**config.mk**
```make
export PLATFORM = asap7
export DESIGN_NAME = count_request_scheduler
export DESIGN_NICKNAME = d
export VERILOG_FILES = /design/src/rtl/count_request_scheduler.sv
export SDC_FILE = /design/constraint.sdc
export NUM_CORES = 1
export LEC_CHECK = 0
export ABC_AREA = 1
export BUFFER_PORTS_ARGS = -buffer_cell BUFx2_ASAP7_75t_R
export CORE_MARGIN = 3
export CORE_UTILIZATION = 60
export CORNER = TC
export DETAILED_ROUTE_END_ITERATION = 8
export PLACE_DENSITY = 0.82
export SYNTH_ARGS = -nofsm -noshare
export SYNTH_HDL_FRONTEND = slang
export SYNTH_SLANG_ARGS = --single-unit
export TNS_END_PERCENT = 5
```
**constraint.sdc**
```tcl
# times in ps, capacitances in fF
create_clock -name iClk -period 570 [get_ports iClk]
set_clock_uncertainty 5 [all_clocks]
set_input_delay 28.5 -clock iClk [delete_from_list [all_inputs] [get_ports iClk]]
set_output_delay 28.5 -clock iClk [all_outputs]
set_load 2 [all_outputs]
```
**src/rtl/count_request_scheduler.sv**
```systemverilog
// Request scheduler for the shared two-digit BCD counter: edge-detects up/down/clear,
// latches pending requests and grants one per APPLY slot with a programmable cool-down.
module count_request_scheduler #(
    parameter int unsigned MAX_COUNT  = 99,
    parameter int unsigned GAP_CYCLES = 4
) (
    input  logic       iClk,
    input  logic       iRst_n,
    input  logic       iUp,
    input  logic       iDown,
    input  logic       iClr,
    output logic [3:0] oUnidades,
    output logic [3:0] oDecenas,
    output logic [2:0] oGrant,
    output logic       oBusy,
    output logic       oWrap,
    output logic       oDrop
);

    localparam int unsigned GAP_W = 8;
    localparam logic [3:0] MAX_T = 4'(MAX_COUNT / 10);
    localparam logic [3:0] MAX_U = 4'(MAX_COUNT % 10);
    localparam logic [GAP_W-1:0] GAP_LOAD = GAP_W'(GAP_CYCLES);

    localparam logic [1:0] S_IDLE  = 2'd0;
    localparam logic [1:0] S_APPLY = 2'd1;
    localparam logic [1:0] S_GAP   = 2'd2;

    // Request vectors are ordered {clr, down, up}
    localparam int unsigned B_UP  = 0;
    localparam int unsigned B_DN  = 1;
    localparam int unsigned B_CLR = 2;

    logic [2:0]       btn;
    logic [2:0]       req;
    logic [2:0]       clr_mask;
    logic [2:0]       prev_q;
    logic [2:0]       pend_q, pend_d;
    logic [1:0]       state_q, state_d;
    logic [GAP_W-1:0] gap_q, gap_d;
    logic             rr_q, rr_d;
    logic [2:0]       grant_q, grant_d;
    logic             busy_q, busy_d;
    logic             wrap_q, wrap_d;
    logic             drop_q, drop_d;
    logic [3:0]       unid_q, unid_d;
    logic [3:0]       dec_q, dec_d;

    assign btn = {iClr, iDown, iUp};
    assign req = btn & ~prev_q;

    // Next-state: arbitration, slot sequencing and BCD arithmetic
    always_comb begin
        state_d  = state_q;
        gap_d    = gap_q;
        rr_d     = rr_q;
        grant_d  = 3'b000;
        clr_mask = 3'b000;
        unid_d   = unid_q;
        dec_d    = dec_q;
        wrap_d   = 1'b0;

        case (state_q)
            S_IDLE: begin
                if (|pend_q) begin
                    state_d = S_APPLY;
                    if (pend_q[B_CLR]) begin
                        grant_d  = 3'b100;
                        clr_mask = 3'b111;
                    end else if (pend_q[B_UP] && pend_q[B_DN]) begin
                        grant_d = rr_q ? 3'b010 : 3'b001;
                    end else if (pend_q[B_UP]) begin
                        grant_d = 3'b001;
                    end else begin
                        grant_d = 3'b010;
                    end
                    clr_mask = clr_mask | grant_d;
                    if (grant_d[B_UP]) rr_d = 1'b1;
                    if (grant_d[B_DN]) rr_d = 1'b0;
                end
            end
            S_APPLY: begin
                if (grant_q[B_CLR]) begin
                    unid_d = 4'd0;
                    dec_d  = 4'd0;
                end else if (grant_q[B_UP]) begin
                    if (dec_q == MAX_T && unid_q == MAX_U) begin
                        unid_d = 4'd0;
                        dec_d  = 4'd0;
                        wrap_d = 1'b1;
                    end else if (unid_q == 4'd9) begin
                        unid_d = 4'd0;
                        dec_d  = dec_q + 4'd1;
                    end else begin
                        unid_d = unid_q + 4'd1;
                    end
                end else if (grant_q[B_DN]) begin
                    if (dec_q == 4'd0 && unid_q == 4'd0) begin
                        unid_d = MAX_U;
                        dec_d  = MAX_T;
                        wrap_d = 1'b1;
                    end else if (unid_q == 4'd0) begin
                        unid_d = 4'd9;
                        dec_d  = dec_q - 4'd1;
                    end else begin
                        unid_d = unid_q - 4'd1;
                    end
                end
                gap_d   = GAP_LOAD;
                state_d = (GAP_LOAD != '0) ? S_GAP : S_IDLE;
            end
            S_GAP: begin
                if (gap_q <= GAP_W'(1)) begin
                    state_d = S_IDLE;
                end else begin
                    gap_d = gap_q - GAP_W'(1);
                end
            end
            default: state_d = S_IDLE;
        endcase

        // A new edge always wins over a grant clearing the same flag
        pend_d = (pend_q & ~clr_mask) | req;
        drop_d = |(req & pend_q);
        busy_d = (state_d != S_IDLE);
    end

    // History regs reset high so a level held through reset is not a request
    always_ff @(posedge iClk or negedge iRst_n) begin
        if (!iRst_n) begin
            prev_q  <= 3'b111;
            pend_q  <= 3'b000;
            state_q <= S_IDLE;
            gap_q   <= '0;
            rr_q    <= 1'b0;
            grant_q <= 3'b000;
            busy_q  <= 1'b0;
            wrap_q  <= 1'b0;
            drop_q  <= 1'b0;
            unid_q  <= 4'd0;
            dec_q   <= 4'd0;
        end else begin
            prev_q  <= btn;
            pend_q  <= pend_d;
            state_q <= state_d;
            gap_q   <= gap_d;
            rr_q    <= rr_d;
            grant_q <= grant_d;
            busy_q  <= busy_d;
            wrap_q  <= wrap_d;
            drop_q  <= drop_d;
            unid_q  <= unid_d;
            dec_q   <= dec_d;
        end
    end

    assign oUnidades = unid_q;
    assign oDecenas  = dec_q;
    assign oGrant    = grant_q;
    assign oBusy     = busy_q;
    assign oWrap     = wrap_q;
    assign oDrop     = drop_q;

endmodule
```
**asap7_excerpts/config.mk**
```make
# Excerpt of asap7/config.mk
# A value set with ?= is a default, which the design's own settings replace.
export DONT_USE_CELLS          = *x1p*_ASAP7* *xp*_ASAP7*
export DONT_USE_CELLS          += SDF* ICG*
export PLACE_DENSITY ?= 0.60
export MIN_ROUTING_LAYER       ?= M2
export MIN_CLK_ROUTING_LAYER   ?= M4
export MAX_ROUTING_LAYER       ?= M7
```
**asap7_excerpts/tech.lef**
```lef
# Excerpt of asap7/lef/asap7_tech_1x_201209.lef
LAYER M2
  TYPE ROUTING ;
  DIRECTION HORIZONTAL ;
  WIDTH 0.018 ;
  PITCH 0.045 0.036 ;
END M2
LAYER M3
  TYPE ROUTING ;
  DIRECTION VERTICAL ;
  PITCH 0.036 ;
  WIDTH 0.018 ;
END M3
LAYER M4
  TYPE ROUTING ;
  DIRECTION HORIZONTAL ;
  PITCH 0.048 ;
  WIDTH 0.024 ;
END M4
LAYER M5
  TYPE ROUTING ;
  DIRECTION VERTICAL ;
  PITCH 0.048 ;
  WIDTH 0.024 ;
END M5
LAYER M6
  TYPE ROUTING ;
  DIRECTION HORIZONTAL ;
  PITCH 0.064 ;
  WIDTH 0.032 ;
END M6
LAYER M7
  TYPE ROUTING ;
  DIRECTION VERTICAL ;
  PITCH 0.064 ;
  WIDTH 0.032 ;
  TYPE ROUTING ;
  DIRECTION VERTICAL ;
END M7
# Excerpt of asap7/lef/asap7sc7p5t_28_R_1x_220121a.lef
SITE asap7sc7p5t
  CLASS CORE ;
  SIZE 0.054 BY 0.270 ;
END asap7sc7p5t
```
**asap7_excerpts/setRC.tcl**
```tcl
# Excerpt of asap7/setRC.tcl
# Resistance in kohm and capacitance in fF, per um of wire. Final timing uses extracted values instead.
set_layer_rc -layer M2 -resistance 4.62311E-02 -capacitance 1.84542E-01
set_layer_rc -layer M3 -resistance 3.63251E-02 -capacitance 1.53955E-01
set_layer_rc -layer M4 -resistance 2.03083E-02 -capacitance 1.89434E-01
set_layer_rc -layer M5 -resistance 1.93005E-02 -capacitance 1.71593E-01
set_layer_rc -layer M6 -resistance 1.18619E-02 -capacitance 1.76146E-01
set_layer_rc -layer M7 -resistance 1.25311E-02 -capacitance 1.47030E-01
set_wire_rc -signal -resistance 3.23151E-02 -capacitance 1.73323E-01
set_wire_rc -clock -resistance 5.13971E-02 -capacitance 1.44549E-01
```
**asap7_excerpts/cells.lib**
```liberty
/* An excerpt, not the whole library; the values are those that the flow read. It holds, for a
   selection of cell families, the type with the most instances after synthesis (run 1). It also
   covers part of the worst setup path after layout (run 1). Delay tables are given for some arcs of
   that path, cut to the rows and columns near its slews and loads. All files have the units and
   conditions of the first. Everything else is left out. */
/* asap7/lib/NLDM/asap7sc7p5t_INVBUF_RVT_TT_nldm_220122.lib.gz */
library (asap7sc7p5t_INVBUF_RVT_TT_nldm_211120) {
  delay_model : table_lookup;
  capacitive_load_unit (1,ff);
  leakage_power_unit : "1pW";
  time_unit : "1ps";
  voltage_unit : "1V";
  nom_temperature : 25;
  nom_voltage : 0.7;
  operating_conditions (PVT_0P7V_25C) {
    process : 1;
    temperature : 25;
    voltage : 0.7;
  }
  lu_table_template (delay_template_7x7_x1) {
    variable_1 : input_net_transition;
    variable_2 : total_output_net_capacitance;
  }
  cell (INVx1_ASAP7_75t_R) {
    area : 0.04374;
    leakage_power () {
      value : 51.1588;
    }
    pin (Y) {
      direction : output;
      function : "!A";
      max_capacitance : 46.08;
      timing () {
        related_pin : "A";
        timing_sense : negative_unate;
        timing_type : combinational;
        cell_fall (delay_template_7x7_x1) {
          index_1 ("40, 80, 160");
          index_2 ("0.72, 1.44");
          values ( \
            "13.269, 17.8226", \
            "17.3575, 23.7179", \
            "22.5185, 31.2389" \
          );
        }
      }
    }
    pin (A) {
      direction : input;
      capacitance : 0.619928;
      rise_capacitance : 0.619928;
      fall_capacitance : 0.619647;
    }
  }
}
/* asap7/lib/NLDM/asap7sc7p5t_OA_RVT_TT_nldm_211120.lib.gz */
library (asap7sc7p5t_OA_RVT_TT_nldm_211120) {
  lu_table_template (delay_template_7x7_x1) {
    variable_1 : input_net_transition;
    variable_2 : total_output_net_capacitance;
  }
  cell (OAI21x1_ASAP7_75t_R) {
    area : 0.11664;
    leakage_power () {
      value : 140.085;
    }
    pin (Y) {
      direction : output;
      function : "(!A1 * !A2) + (!B)";
      max_capacitance : 46.08;
      timing () {
        related_pin : "A1";
        timing_sense : negative_unate;
        timing_type : combinational;
        cell_rise (delay_template_7x7_x1) {
          index_1 ("10, 20");
          index_2 ("0.72, 1.44");
          values ( \
            "11.8486, 14.727", \
            "14.9952, 18.023" \
          );
        }
      }
      timing () {
        related_pin : "A2";
        timing_sense : negative_unate;
        timing_type : combinational;
        cell_fall (delay_template_7x7_x1) {
          index_1 ("10, 20, 40");
          index_2 ("5.76, 11.52, 23.04");
          values ( \
            "23.6117, 39.9646, 72.624", \
            "26.0543, 42.4635, 75.1129", \
            "30.9006, 47.2554, 79.7916" \
          );
        }
      }
    }
    pin (A1) {
      direction : input;
      capacitance : 1.1124;
      rise_capacitance : 1.1124;
      fall_capacitance : 1.09705;
    }
    pin (A2) {
      direction : input;
      capacitance : 0.952497;
      rise_capacitance : 0.952497;
      fall_capacitance : 0.952422;
    }
    pin (B) {
      direction : input;
      capacitance : 1.25069;
      rise_capacitance : 1.24855;
      fall_capacitance : 1.25069;
    }
  }
}
/* asap7/lib/NLDM/asap7sc7p5t_SEQ_RVT_TT_nldm_220123.lib */
library (asap7sc7p5t_SEQ_RVT_TT_nldm_220123) {
  lu_table_template (delay_template_7x7) {
    variable_1 : input_net_transition;
    variable_2 : total_output_net_capacitance;
  }
  cell (DFFASRHQNx1_ASAP7_75t_R) {
    area : 0.37908;
    leakage_power () {
      value : 288.555;
    }
    pin (QN) {
      direction : output;
      function : "IQN";
      max_capacitance : 46.08;
      timing () {
        related_pin : "CLK";
        timing_sense : non_unate;
        timing_type : rising_edge;
        cell_fall (delay_template_7x7) {
          index_1 ("20, 40");
          index_2 ("2.88, 5.76, 11.52");
          values ( \
            "72.3062, 85.7377, 107.359", \
            "77.9739, 91.4094, 113.046" \
          );
        }
      }
    }
    pin (CLK) {
      direction : input;
      capacitance : 0.462899;
      rise_capacitance : 0.462899;
      fall_capacitance : 0.461096;
    }
    pin (D) {
      direction : input;
      capacitance : 0.561679;
      rise_capacitance : 0.561679;
      fall_capacitance : 0.558755;
    }
    pin (RESETN) {
      direction : input;
      capacitance : 0.73979;
      rise_capacitance : 0.73979;
      fall_capacitance : 0.737324;
    }
    pin (SETN) {
      direction : input;
      capacitance : 1.07945;
      rise_capacitance : 1.07724;
      fall_capacitance : 1.07945;
    }
    ff (IQN,IQNN) {
      clear : "!SETN";
      clocked_on : "CLK";
      next_state : "!D";
      preset : "!RESETN";
    }
  }
}
/* asap7/lib/NLDM/asap7sc7p5t_SIMPLE_RVT_TT_nldm_211120.lib.gz */
library (asap7sc7p5t_SIMPLE_RVT_TT_nldm_211120) {
  lu_table_template (delay_template_7x7_x1) {
    variable_1 : input_net_transition;
    variable_2 : total_output_net_capacitance;
  }
  cell (NAND2x1_ASAP7_75t_R) {
    area : 0.08748;
    leakage_power () {
      value : 91.2355;
    }
    pin (Y) {
      direction : output;
      function : "(!A) + (!B)";
      max_capacitance : 46.08;
    }
    pin (A) {
      direction : input;
      capacitance : 0.990183;
      rise_capacitance : 0.990183;
      fall_capacitance : 0.953971;
    }
    pin (B) {
      direction : input;
      capacitance : 0.990331;
      rise_capacitance : 0.988843;
      fall_capacitance : 0.990331;
    }
  }
  cell (NAND2x2_ASAP7_75t_R) {
    area : 0.1458;
    pin (Y) {
      direction : output;
      function : "(!A) + (!B)";
      max_capacitance : 92.16;
      timing () {
        related_pin : "A";
        timing_sense : negative_unate;
        timing_type : combinational;
        cell_rise (delay_template_7x7_x1) {
          index_1 ("80, 160");
          index_2 ("2.88, 5.76");
          values ( \
            "34.6813, 43.8463", \
            "47.9293, 60.3941" \
          );
        }
      }
    }
    pin (A) {
      direction : input;
      capacitance : 1.92205;
      rise_capacitance : 1.92205;
      fall_capacitance : 1.84754;
    }
    pin (B) {
      direction : input;
      capacitance : 2.03952;
      rise_capacitance : 2.03814;
      fall_capacitance : 2.03952;
    }
  }
  cell (NOR2x1_ASAP7_75t_R) {
    area : 0.08748;
    leakage_power () {
      value : 82.0628;
    }
    pin (Y) {
      direction : output;
      function : "(!A * !B)";
      max_capacitance : 46.08;
      timing () {
        related_pin : "B";
        timing_sense : negative_unate;
        timing_type : combinational;
        cell_rise (delay_template_7x7_x1) {
          index_1 ("40, 80");
          index_2 ("2.88, 5.76, 11.52");
          values ( \
            "27.8606, 39.4473, 61.8779", \
            "36.3008, 51.8688, 75.5422" \
          );
        }
      }
    }
    pin (A) {
      direction : input;
      capacitance : 1.00136;
      rise_capacitance : 0.963743;
      fall_capacitance : 1.00136;
    }
    pin (B) {
      direction : input;
      capacitance : 1.01718;
      rise_capacitance : 1.01718;
      fall_capacitance : 1.01471;
    }
  }
}
```
Use of the excerpt's cells after synthesis (run 1)
- instances and area (library cell ; count ; area (um^2)):
    DFFASRHQNx1 ; 31 ; 11.751
    NAND2x1 ; 28 ; 2.449
    INVx1 ; 28 ; 1.225
    NOR2x1 ; 25 ; 2.187
    OAI21x1 ; 21 ; 2.449
    NAND2x2 ; 2 ; 0.292
    types not in the excerpt (21) ; 71 ; 7.698
    all cells ; 206 ; 28.052

Worst setup path after layout (run 1), arc by arc
Extracted parasitics: loads include the wires, and delays are computed at the effective capacitance, not at the whole load.
- kind: register -> register
- launch clock arrival: 49.1 ps
- arcs (library cell ; pins ; transitions ; wire delay to the input (ps) ; input slew (ps) ; load capacitance (fF) ; arc delay (ps)):
    DFFASRHQNx1 ; CLK->QN ; rise->fall ; 0.0 ; 27.7 ; 10.42 ; 105.0
    NAND2x2 ; A->Y ; fall->rise ; 0.6 ; 91.2 ; 2.93 ; 36.7
    OAI21x1 ; A2->Y ; rise->fall ; 0.2 ; 37.6 ; 8.80 ; 38.5
    NOR2x1 ; B->Y ; fall->rise ; 0.6 ; 64.0 ; 3.15 ; 34.1
    INVx1 ; A->Y ; rise->fall ; 0.3 ; 43.8 ; 1.18 ; 16.6
    OAI21x1 ; A1->Y ; fall->rise ; 0.0 ; 18.3 ; 0.89 ; 15.1
- arrival time: 297.1 ps
- required time: 596.6 ps
- path slack: 299.6 ps

==> results of run 1 <==
-- path summary, 6_finish.rpt --
kind | from | slack, ps | end
hold / removal | iRst_n | 5 | oDecenas[2]
max in group asynchronous | iRst_n | 482 | prev_q[1]
setup reg to reg | oGrant[0] | 300 | oUnidades[3]
hold reg to reg | gap_q[7] | 56 | gap_q[7]
min in group iClk | iClr | 6 | prev_q[2]
setup / recovery | oGrant[0] | 300 | oUnidades[3]
-- per-stage QoR --
| step | hold slack [ps] | power (mW) | instance area, um2 | utilization |
|---|---|---|---|---|
| after floorplan | -3.17 | 0.328 | 29.4 | - |
| after global placement | 31.2 | 0.352 | 31.4 | 0.713 |
| after detailed placement | 31.2 | 0.354 | 31.4 | 0.713 |
| after CTS | 4.23 | 0.395 | 32.6 | 0.740 |
| after global routing | 3.00 | 0.413 | 32.6 | 0.740 |
| final | 5.43 | 0.393 | 32.6 | 0.740 |
-- flip-flops by register name, indices dropped and copies added (netlist names) --
signal,cells
gap_q,8
oDecenas,4
oUnidades,4
oGrant,3
pend_q,3
prev_q,3
state_q,2
oBusy,1
oDrop,1
oWrap,1
rr_q,1
-- final cells by class --
type / count / area share
tie: 31 / 0.0415
clock buffer: 8 / 0.0219
timing repair buffer: 25 / 0.0558
tap: 48 / 0.0429
multi-input combinational: 137 / 0.432
sequential: 31 / 0.360
inverter: 31 / 0.0456
-- worst register-to-register path, stage by stage, from the launching register on --
cell	delay (ps)
DFFASRHQNx1	105
NAND2x2	37
OAI21x1	39
NOR2x1	35
INVx1	17
OAI21x1	15
-- cells by family (layout without fill, tap and decap cells) --
logic type             after synthesis  count (layout)  synth area share
buffers and inverters               37              64            0.0764
AND/OR/NAND/NOR                     81              81             0.269
AO/OA/AOI/OAI                       51              51             0.206
flip-flops                          31              31             0.419
XOR/XNOR                             5               5            0.0286
other                                1              31           0.00156
-- synth_stat cells (2+ instances only) --
master	count	share of area
NAND2x1	28	0.087
BUFx3	2	0.0062
OAI22x1	2	0.010
OR3x1	2	0.0062
DFFASRHQNx1	31	0.42
NAND2x2	2	0.010
INVx2	2	0.0042
OAI21x1	21	0.087
INVx1	28	0.044
AO21x1	10	0.031
AND3x1	9	0.028
BUFx2	3	0.0078
AOI21x1	11	0.046
XOR2x2	4	0.023
AO22x1	3	0.014
OA21x2	3	0.011
NOR2x1	25	0.078
AND2x2	11	0.034
-- placed cells by master (no fill, tap or decap), types with 2 or more instances in the layout --
cell / instances
INVx2: 2
AND2x2: 11
BUFx2: 32
OR3x1: 2
NAND2x1: 28
AO21x1: 10
TIEHIx1: 31
OA21x2: 3
XOR2x2: 4
AO22x1: 3
OAI22x1: 2
NOR2x1: 25
AOI21x1: 11
DFFASRHQNx1: 31
INVx1: 28
NAND2x2: 2
OAI21x1: 21
AND3x1: 9
-- routing by layer --
metal | routed length, um | part of all wire
M6 | 0 | 0
M3 | 227 | 0.48
M5 | 12 | 0.025
M7 | 0 | 0
M4 | 57 | 0.12
M2 | 179 | 0.38
-- what timing repair did --
item	CTS	global route
resized for setup	0	0
hold endpoints to repair	34	0
hold buffers	7	0
setup buffers	0	0
-- power by group --
| group | total [mW] | switching [mW] | leakage (nW) | internal, mW |
|---|---|---|---|---|
| clock network | 0.0405 | 0.0208 | 0.784 | 0.0196 |
| logic | 0.226 | 0.135 | 14.6 | 0.0907 |
| registers | 0.127 | 0.0351 | 5.11 | 0.0916 |
| total | 0.393 | 0.191 | 20.5 | 0.202 |
==> run metrics, run 1 <==
status completed; leakage 20.5 nW; n_diodes 0; Critical path buffers and inverters 1; Hold WC Path Type primary input to asynchronous set/reset pin; Req. time, crit path between 500 and 600 ps; Global Route Usage Sum 0.0377; cells along the critical path NAND2x2 > OAI21x1 > NOR2x1 > INVx1 > OAI21x1; fin crit share 0.474; Rel. slew slack 0.551; cell chosen for the clock root BUFx2; Top-Level Pins 19; initial core utilization 0.636; vias per std cell around 5.9; Synth Warn # 1; Worst Path Class, Setup register to register; TNS Setup 0 ps; FF+latch area 11.8 um2; initial detailed-routing violation count 50; M3 track demand over resource 0.0678; Worst R2R Path Depth 5; Port Buffers 18; Max Fanout on Critical Path 8; Antenna Nets Post-Route 0; wire per inst 1.53 um; max-cap viol count 0; fmax approximately 3.7 GHz; CTS Buffer Depth 2; final worst slack 300 ps; DR vias 1842; HPWL Detailed roughly 380 um; Critical-path top delay cell DFFASRHQNx1; Synth Register Bits 31; Post-synth top flop DFFASRHQNx1; Clk pin slew, worst setup/hold paths 28 ps; total congestion overflow 0; largest net degree at the start of global routing 32; filler instances around 250; slew of the pin with the lowest slew margin 144 ps; register area share after synthesis 0.419; Num CTS Buffers 5; TritonRoute pass-1 iters 2; Max IR drop VDD 2.33 mV; Cells after Synth 206; Startpoint Class register; DP Worst Slack 301 ps; Arr. time, crit path 297 ps; row cnt 24; CP Depth 5; DIE WIDTH 12.8 um; RSZ-0062 raised after global routing false; M4 Usage GRT 0.0205; Clock Sink Count 31; die area 165 um2; M2 Resource Use GR 0.0862; # DRC 0; share of cells above drive strength 1 0.228; cell family with most CP delay flip-flops; Die Ht between 10 and 15 um; Final Non-Filler Cells slightly above 300; Worst setup EP type register; Placed Instances 296; area of the multi-input gates ~14 um2; Yosys cell types 27; synthesized cell area 28.1 um2; layout overhead on the synthesized area 16.4%; CTS H-tree lvls 2; worst skew pair latency a little over 50 ps; Final Hold Viols 0; CTS tree done; final WL ~480 um; pins over their slew limit 0; PwrDens ~12000 mW/mm2; Setup Viol. Count Final 0; GRT busiest layer M2; ys async rst share 1.00; Syn Area/Cell between 0.1 and 0.15 um2; Tmin final around 270 ps; Max stage delay on crit path around 110 ps; Nets roughly 270; CORE AREA 44.1 um2; vias in the first global route approximately 1700; first-pass GRT wire length a little over 800 um; most used cell, CP OAI21x1; gp weighted congestion around 0.52
Power figures use the tool's default switching activity.
==> run 2, diff against run 1 <==
Settings changed: CORE_UTILIZATION 60 to 54, PLACE_DENSITY 0.82 to 0.78.
Clock period 570 ps to 230 ps, I/O delays scaled along.
==> run metrics, run 2 (synthesis gave the netlist of run 1 again) <==
slew of the pin with the lowest slew margin 99.9 ps (-43.7 ps); gp weighted congestion 0.550 (+6.1%); Tmin final 228 ps (-42.1 ps); Req. time, crit path 259 ps (-338 ps); DP Worst Slack 2.91 ps (-298 ps); status completed; wire per inst 1.42 um (-7.0%); cell chosen for the clock root BUFx2; initial core utilization 0.579 (-0.0576); M3 WL 253 um (+11%); Design Area, Final 35.6 um2 (+9.0%); # DRC 0 (unchanged); final worst slack 1.68 ps (-298 ps); Final Hold Viols 0 (unchanged); Setup Viol. Count Final 0 (unchanged); TNS Setup 0 ps (unchanged); Worst Path Class, Setup register to register; total congestion overflow 0 (unchanged); leakage 24.9 nW (+22%); Max IR drop VDD 6.41 mV (+170%); pins over their slew limit 0 (unchanged); first-pass GRT wire length 834 um (+2.7%); M2 Routed Length 180 um (+0.56%); Final Non-Filler Cells 342 (+10%); vias per std cell 5.70 (-3.7%); M3 track demand over resource 0.0740 (+0.00622); Top-Level Pins 19 (unchanged); CTS Buffer Depth 2 (unchanged); HPWL Detailed 397 um (+4.6%); worst skew pair latency 51 ps (about the same); Clock Sink Count 31 (unchanged); Worst setup EP type register; M2 Resource Use GR 0.0755 (-0.0107); Arr. time, crit path 257 ps (-40 ps); row cnt 25 (+4.2%); CTS tree done; share of cells above drive strength 1 0.318 (+0.0904); n_diodes 0 (unchanged); final WL 487 um (+2.3%); Largest Register gap_q; max-cap viol count 0 (unchanged); Rel. slew slack 0.688 (+0.137); most frequent cells in the layout 35 x BUFx2, 31 x DFFASRHQNx1, 31 x TIEHIx1, 27 x INVx1, 26 x NAND2x1; Die Ht 13.2 um (+2.9%); RSZ-0062 raised after global routing true; Clk pin slew, worst setup/hold paths 30 ps (+3 ps); Port Buffers 18 (unchanged); die area 174 um2 (+5.8%); M4 WL 37 um (-35%); fin crit share 0.993 (+0.518); Placed Instance Area 33.5 um2 (+6.7%); layout overhead on the synthesized area 26.8%; PwrDens 30000 mW/mm2 (+150%); Antenna Nets Post-Route 0 (unchanged); CORE AREA 48.5 um2 (+10%); fmax 4.38 GHz (+18%); CTS H-tree lvls 2 (unchanged); DR vias 1951 (+5.9%); Hold WC Path Type primary input to register; GRT busiest layer M2; vias in the first global route 1825 (+8.0%); Startpoint Class register; Nets 296 (+11%); final core utilization 0.734 (-0.00657); Largest register FFs 8 (unchanged); initial detailed-routing violation count 40 (-20%); commonest non-fill, non-tap cell in the layout BUFx2; M4 Usage GRT 0.0136 (-0.00688); Global Route Usage Sum 0.0359 (-0.00176); Placed Instances 320 (+8.1%); TritonRoute pass-1 iters 3 (+1); DIE WIDTH 13.2 um (+2.9%); Max Fanout on Critical Path 5 (-3); Num CTS Buffers 5 (unchanged); largest net degree at the start of global routing 22 (-31%)
-- run 2: changes by cell type in the layout (fill, tap and decap cells not counted), sizes merged --
cell,previous run,this run
INV,31,32
BUF,33,61
-- run 2: metal layers --
layer | share of wire | vias up
M6 | 0 | 0
M1 | - | 787
M3 | 0.52 | 70
M5 | 0.033 | 0
M7 | 0 | -
M4 | 0.076 | 19
M2 | 0.37 | 1075
-- run 2: final timing paths --
| check | from | depth (start not counted) | to | slack (ps) |
|---|---|---|---|---|
| min in group asynchronous | iRst_n | 5 | oUnidades[0] | 15 |
| worst min register to register | gap_q[7] | 1 | gap_q[7] | 55 |
| worst min-delay path | iUp | 4 | prev_q[0] | 6 |
| worst max-delay path | oGrant[0] | 6 | oUnidades[0] | 2 |
| max in group asynchronous | iRst_n | 5 | prev_q[2] | 127 |
| worst max register to register | oGrant[0] | 6 | oUnidades[0] | 2 |
-- run 2: area by class of cell --
type                       count  area [um2]
sequential                    31        11.8
timing repair buffer          54        4.40
inverter                      31        1.50
tap                           50        1.46
tie                           31        1.36
multi-input combinational    137        14.3
clock buffer                   7       0.744
fill                         259        12.9
clock inverter                 1      0.0729
-- run 2: critical path, cell delays in order, from the launching register on --
cell	delay (ps)
DFFASRHQNx1	68
BUFx3	24
NAND2x2	12
OAI21x1	33
BUFx3	32
AND2x2	21
AO21x1	16
-- run 2: repair_timing --
action                                 4_1_cts  5_1_grt
setup buffers                                1        0
setup endpoints to repair                    1       10
endpoints found under the hold margin       28        0
pin swaps                                    0        2
resized for setup                            0        6
hold buffers                                13        0
-- run 2: per-stage QoR --
stage / power, mW / hold WS, ps
after floorplan: 0.817 / -20.2
after global placement: 0.942 / 14.0
after detailed placement: 0.948 / 14.2
after CTS: 1.07 / 4.53
after global routing: 1.12 / 3.08
final: 1.07 / 5.74
-- run 2: power breakdown --
group | switching (mW) | internal, mW
clock | 0.0546 | 0.0565
combinational | 0.386 | 0.288
sequential | 0.0548 | 0.227
total | 0.496 | 0.571
==> run 3, diff against run 2 <==
--- a/config.mk
+++ b/config.mk
@@ -8,9 +8,9 @@
 export ABC_AREA = 1
 export BUFFER_PORTS_ARGS = -buffer_cell BUFx2_ASAP7_75t_R
+export CORE_ASPECT_RATIO = 1.1
 export CORE_MARGIN = 3
-export CORE_UTILIZATION = 54
+export CORE_UTILIZATION = 30
 export CORNER = TC
 export DETAILED_ROUTE_END_ITERATION = 8
-export PLACE_DENSITY = 0.78
 export SYNTH_ARGS = -nofsm -noshare
 export SYNTH_HDL_FRONTEND = slang
==> constraint.sdc (replaced) <==
# times in ps, capacitances in fF
create_clock -name iClk -period 230 [get_ports iClk]
set_clock_uncertainty 5 [all_clocks]
set_input_delay 46 -clock iClk [delete_from_list [all_inputs] [get_ports iClk]]
set_output_delay 46 -clock iClk [all_outputs]
set_load 2 [all_outputs]
==> run metrics, run 3 (synthesis gave the netlist of run 1 again) <==
highest routed layer M5; Worst R2R Path Depth 7 (+1); Final Non-Filler Cells 372 (+8.8%); gp weighted congestion 0.508 (-7.6%); sw frac 0.444 (-0.0209); Max Fanout on Critical Path 6 (+1); die area 246 um2 (+41%); Largest Register gap_q; Clock Sink Count 31 (unchanged); max-cap viol count 0 (unchanged); Placed Instances 350 (+9.4%); leakage 28.6 nW (+15%); Critical path buffers and inverters 2 (unchanged); PwrDens 30300 mW/mm2 (+1.1%); Clock Power Share 0.089 (-0.015); fmax 4.30 GHz (-1.7%); failing checks negative setup slack; Tmin final 232 ps (+4.05 ps); most frequent cells in the layout 36 x BUFx3, 31 x DFFASRHQNx1, 31 x TIEHIx1, 27 x NAND2x1, 25 x NOR2x1; row cnt 36 (+44%); Clk pin slew, worst setup/hold paths 30 ps (about the same); slew of the pin with the lowest slew margin 106 ps (+5.95 ps); share of cells above drive strength 1 0.357 (+0.0382); layout overhead on the synthesized area 34.8%; Hold Crit Start iUp; Setup Viol. Count Final 2 (+2); CTS tree done; cell family with most CP delay flip-flops; Num CTS Buffers 5 (unchanged); vias in the first global route 1897 (+3.9%); PnR Total Power 1.15 mW (+7.4%); final WL 510 um (+4.7%); cell chosen for the clock root BUFx2; commonest non-fill, non-tap cell in the layout BUFx3; pins over their slew limit 0 (unchanged); Req. time, crit path 274 ps (+15 ps); n_diodes 0 (unchanged); CTS H-tree lvls 2 (unchanged); initial core utilization 0.314 (-0.264); Final Hold Viols 0 (unchanged); Setup crit start gap_q[3]; Net Switching 0.508 mW (+2.6%); first-pass GRT wire length 875 um (+4.9%); Die Ht 16.1 um (+22%); Worst setup EP type register; part of the power in combinational logic 0.675 (+0.043); Startpoint Class register; Critical-path top delay cell DFFASRHQNx1; M3 WL 253 um (unchanged); CTS Buffer Depth 2 (unchanged); total congestion overflow 0 (unchanged); worst skew pair latency 51 ps (about the same); Flop pwr share 0.236 (-0.028); internal power 0.637 mW (+12%); initial detailed-routing violation count 23 (-43%); wire per inst 1.37 um (-3.7%); TritonRoute pass-1 iters 2 (-1); Top-Level Pins 19 (unchanged); largest net degree at the start of global routing 22 (unchanged); HPWL Detailed 421 um (+5.9%); fin crit share 1.01 (+0.0176); Rel. slew slack 0.669 (-0.0186); RSZ-0062 raised after global routing true; Arr. time, crit path 276 ps (+19 ps); Port Buffers 18 (unchanged); # DRC 0 (unchanged); DIE WIDTH 15.2 um (+15%); M4 WL 25 um (-32%); CP Depth 7 (+1); status finished with violations; CORE AREA 89.2 um2 (+84%); vias per std cell 5.22 (-8.5%); final worst slack -2.37 ps (-4.05 ps); Global Route Usage Sum 0.0268 (-0.00909); DR vias 1942 (-0.46%); R2R setup slack -2 ps (-4 ps); r2r endpoint gap_q[5]; Max IR drop VDD 6.06 mV (-5.4%); Worst Path Class, Setup register to register; cells along the critical path NAND2x1 > NOR2x1 > AOI21x1 > BUFx6f > BUFx6f > AND3x1 > OAI21x1; Max stage delay on crit path 68 ps (about the same); Critical path destination gap_q[5]; Hold WC Path Type primary input to register; most used cell, CP BUFx6f; Antenna Nets Post-Route 0 (unchanged); Nets 304 (+2.7%); worst r2r src gap_q[3]; Largest register FFs 8 (unchanged); M2 Routed Length 224 um (+24%)
==> run 3: cell count changes in the layout (fill, tap and decap cells not counted) <==
cell     delta
NOR2x2      -1
INVx2       +5
INVx3       +1
BUFx2      -16
NOR2x1      +1
BUFx8       -1
BUFx3      +15
NAND2x2     -1
BUFx4f      -1
INVx1       -8
NAND2x1     +1
BUFx6f     +12
INVx4       +1
==> run 3: worst min path at each step <==
| stage | endpoint | slack, ps | depth (start not counted) |
|---|---|---|---|
| final | prev_q[0] | 5 | 2 |
| after global routing | prev_q[0] | 0.6 | 2 |
| after CTS | prev_q[0] | 4 | 2 |
| after detailed placement | prev_q[0] | 49 | 1 |
| after global placement | prev_q[0] | 49 | 1 |
| after floorplan | prev_q[0] | 14 | 0 |
==> run 3: power by group through the flow <==
stage	Sequential (mW)	Clock (mW)	Combinational, mW
4_1_cts	0.275	0.105	0.744
6_report	0.271	0.102	0.773
2_1_floorplan	0.297	0	0.520
3_3_place_gp	0.280	0	0.703
3_5_place_dp	0.281	0	0.705
5_1_grt	0.276	0.110	0.818
==> run 3: layer usage <==
layer	vias up	GRT usage
M1	803	-
M2	1090	0.0594
M3	36	0.0530
M4	13	0.0119
M5	0	0.00577
M6	0	0
M7	-	0
==> run 3: timing repair <==
| action | in CTS | in global routing |
|---|---|---|
| pin swaps | 3 | 5 |
| setup buffers | 3 | 8 |
| hold buffers | 4 | 0 |
| cloned | 0 | 0 |
| resized for setup | 27 | 9 |
| hold endpoints to repair | 7 | 0 |
| setup endpoints to repair | 11 | 17 |
==> run 3: final cells by class <==
type                    count  area [um2]
flip-flops and latches     31        11.8
well taps                  72        2.10
repair buffers             62        6.04
tie cells                  31        1.36
clock buffers               8       0.714
fillers                   471        51.4
inverters                  31        1.68
multi-input cells         137        14.2
==> run 3: metrics by stage <==
stage / area (um2) / utilization / TNS (ps) / hold slack, ps / worst slack [ps]
final: 37.8 / 0.424 / -2.92 / 5.19 / -2.37
after global routing: 37.8 / 0.424 / -88.6 / 0.558 / -9.69
after CTS: 36.8 / 0.413 / -36.9 / 3.97 / -11.3
after detailed placement: 35.0 / 0.393 / -3.32 / 49.2 / -2.44
after global placement: 35.0 / 0.393 / 0 / 49.0 / 1.45
after floorplan: 29.4 / - / -16.2 / 14.3 / -5.06
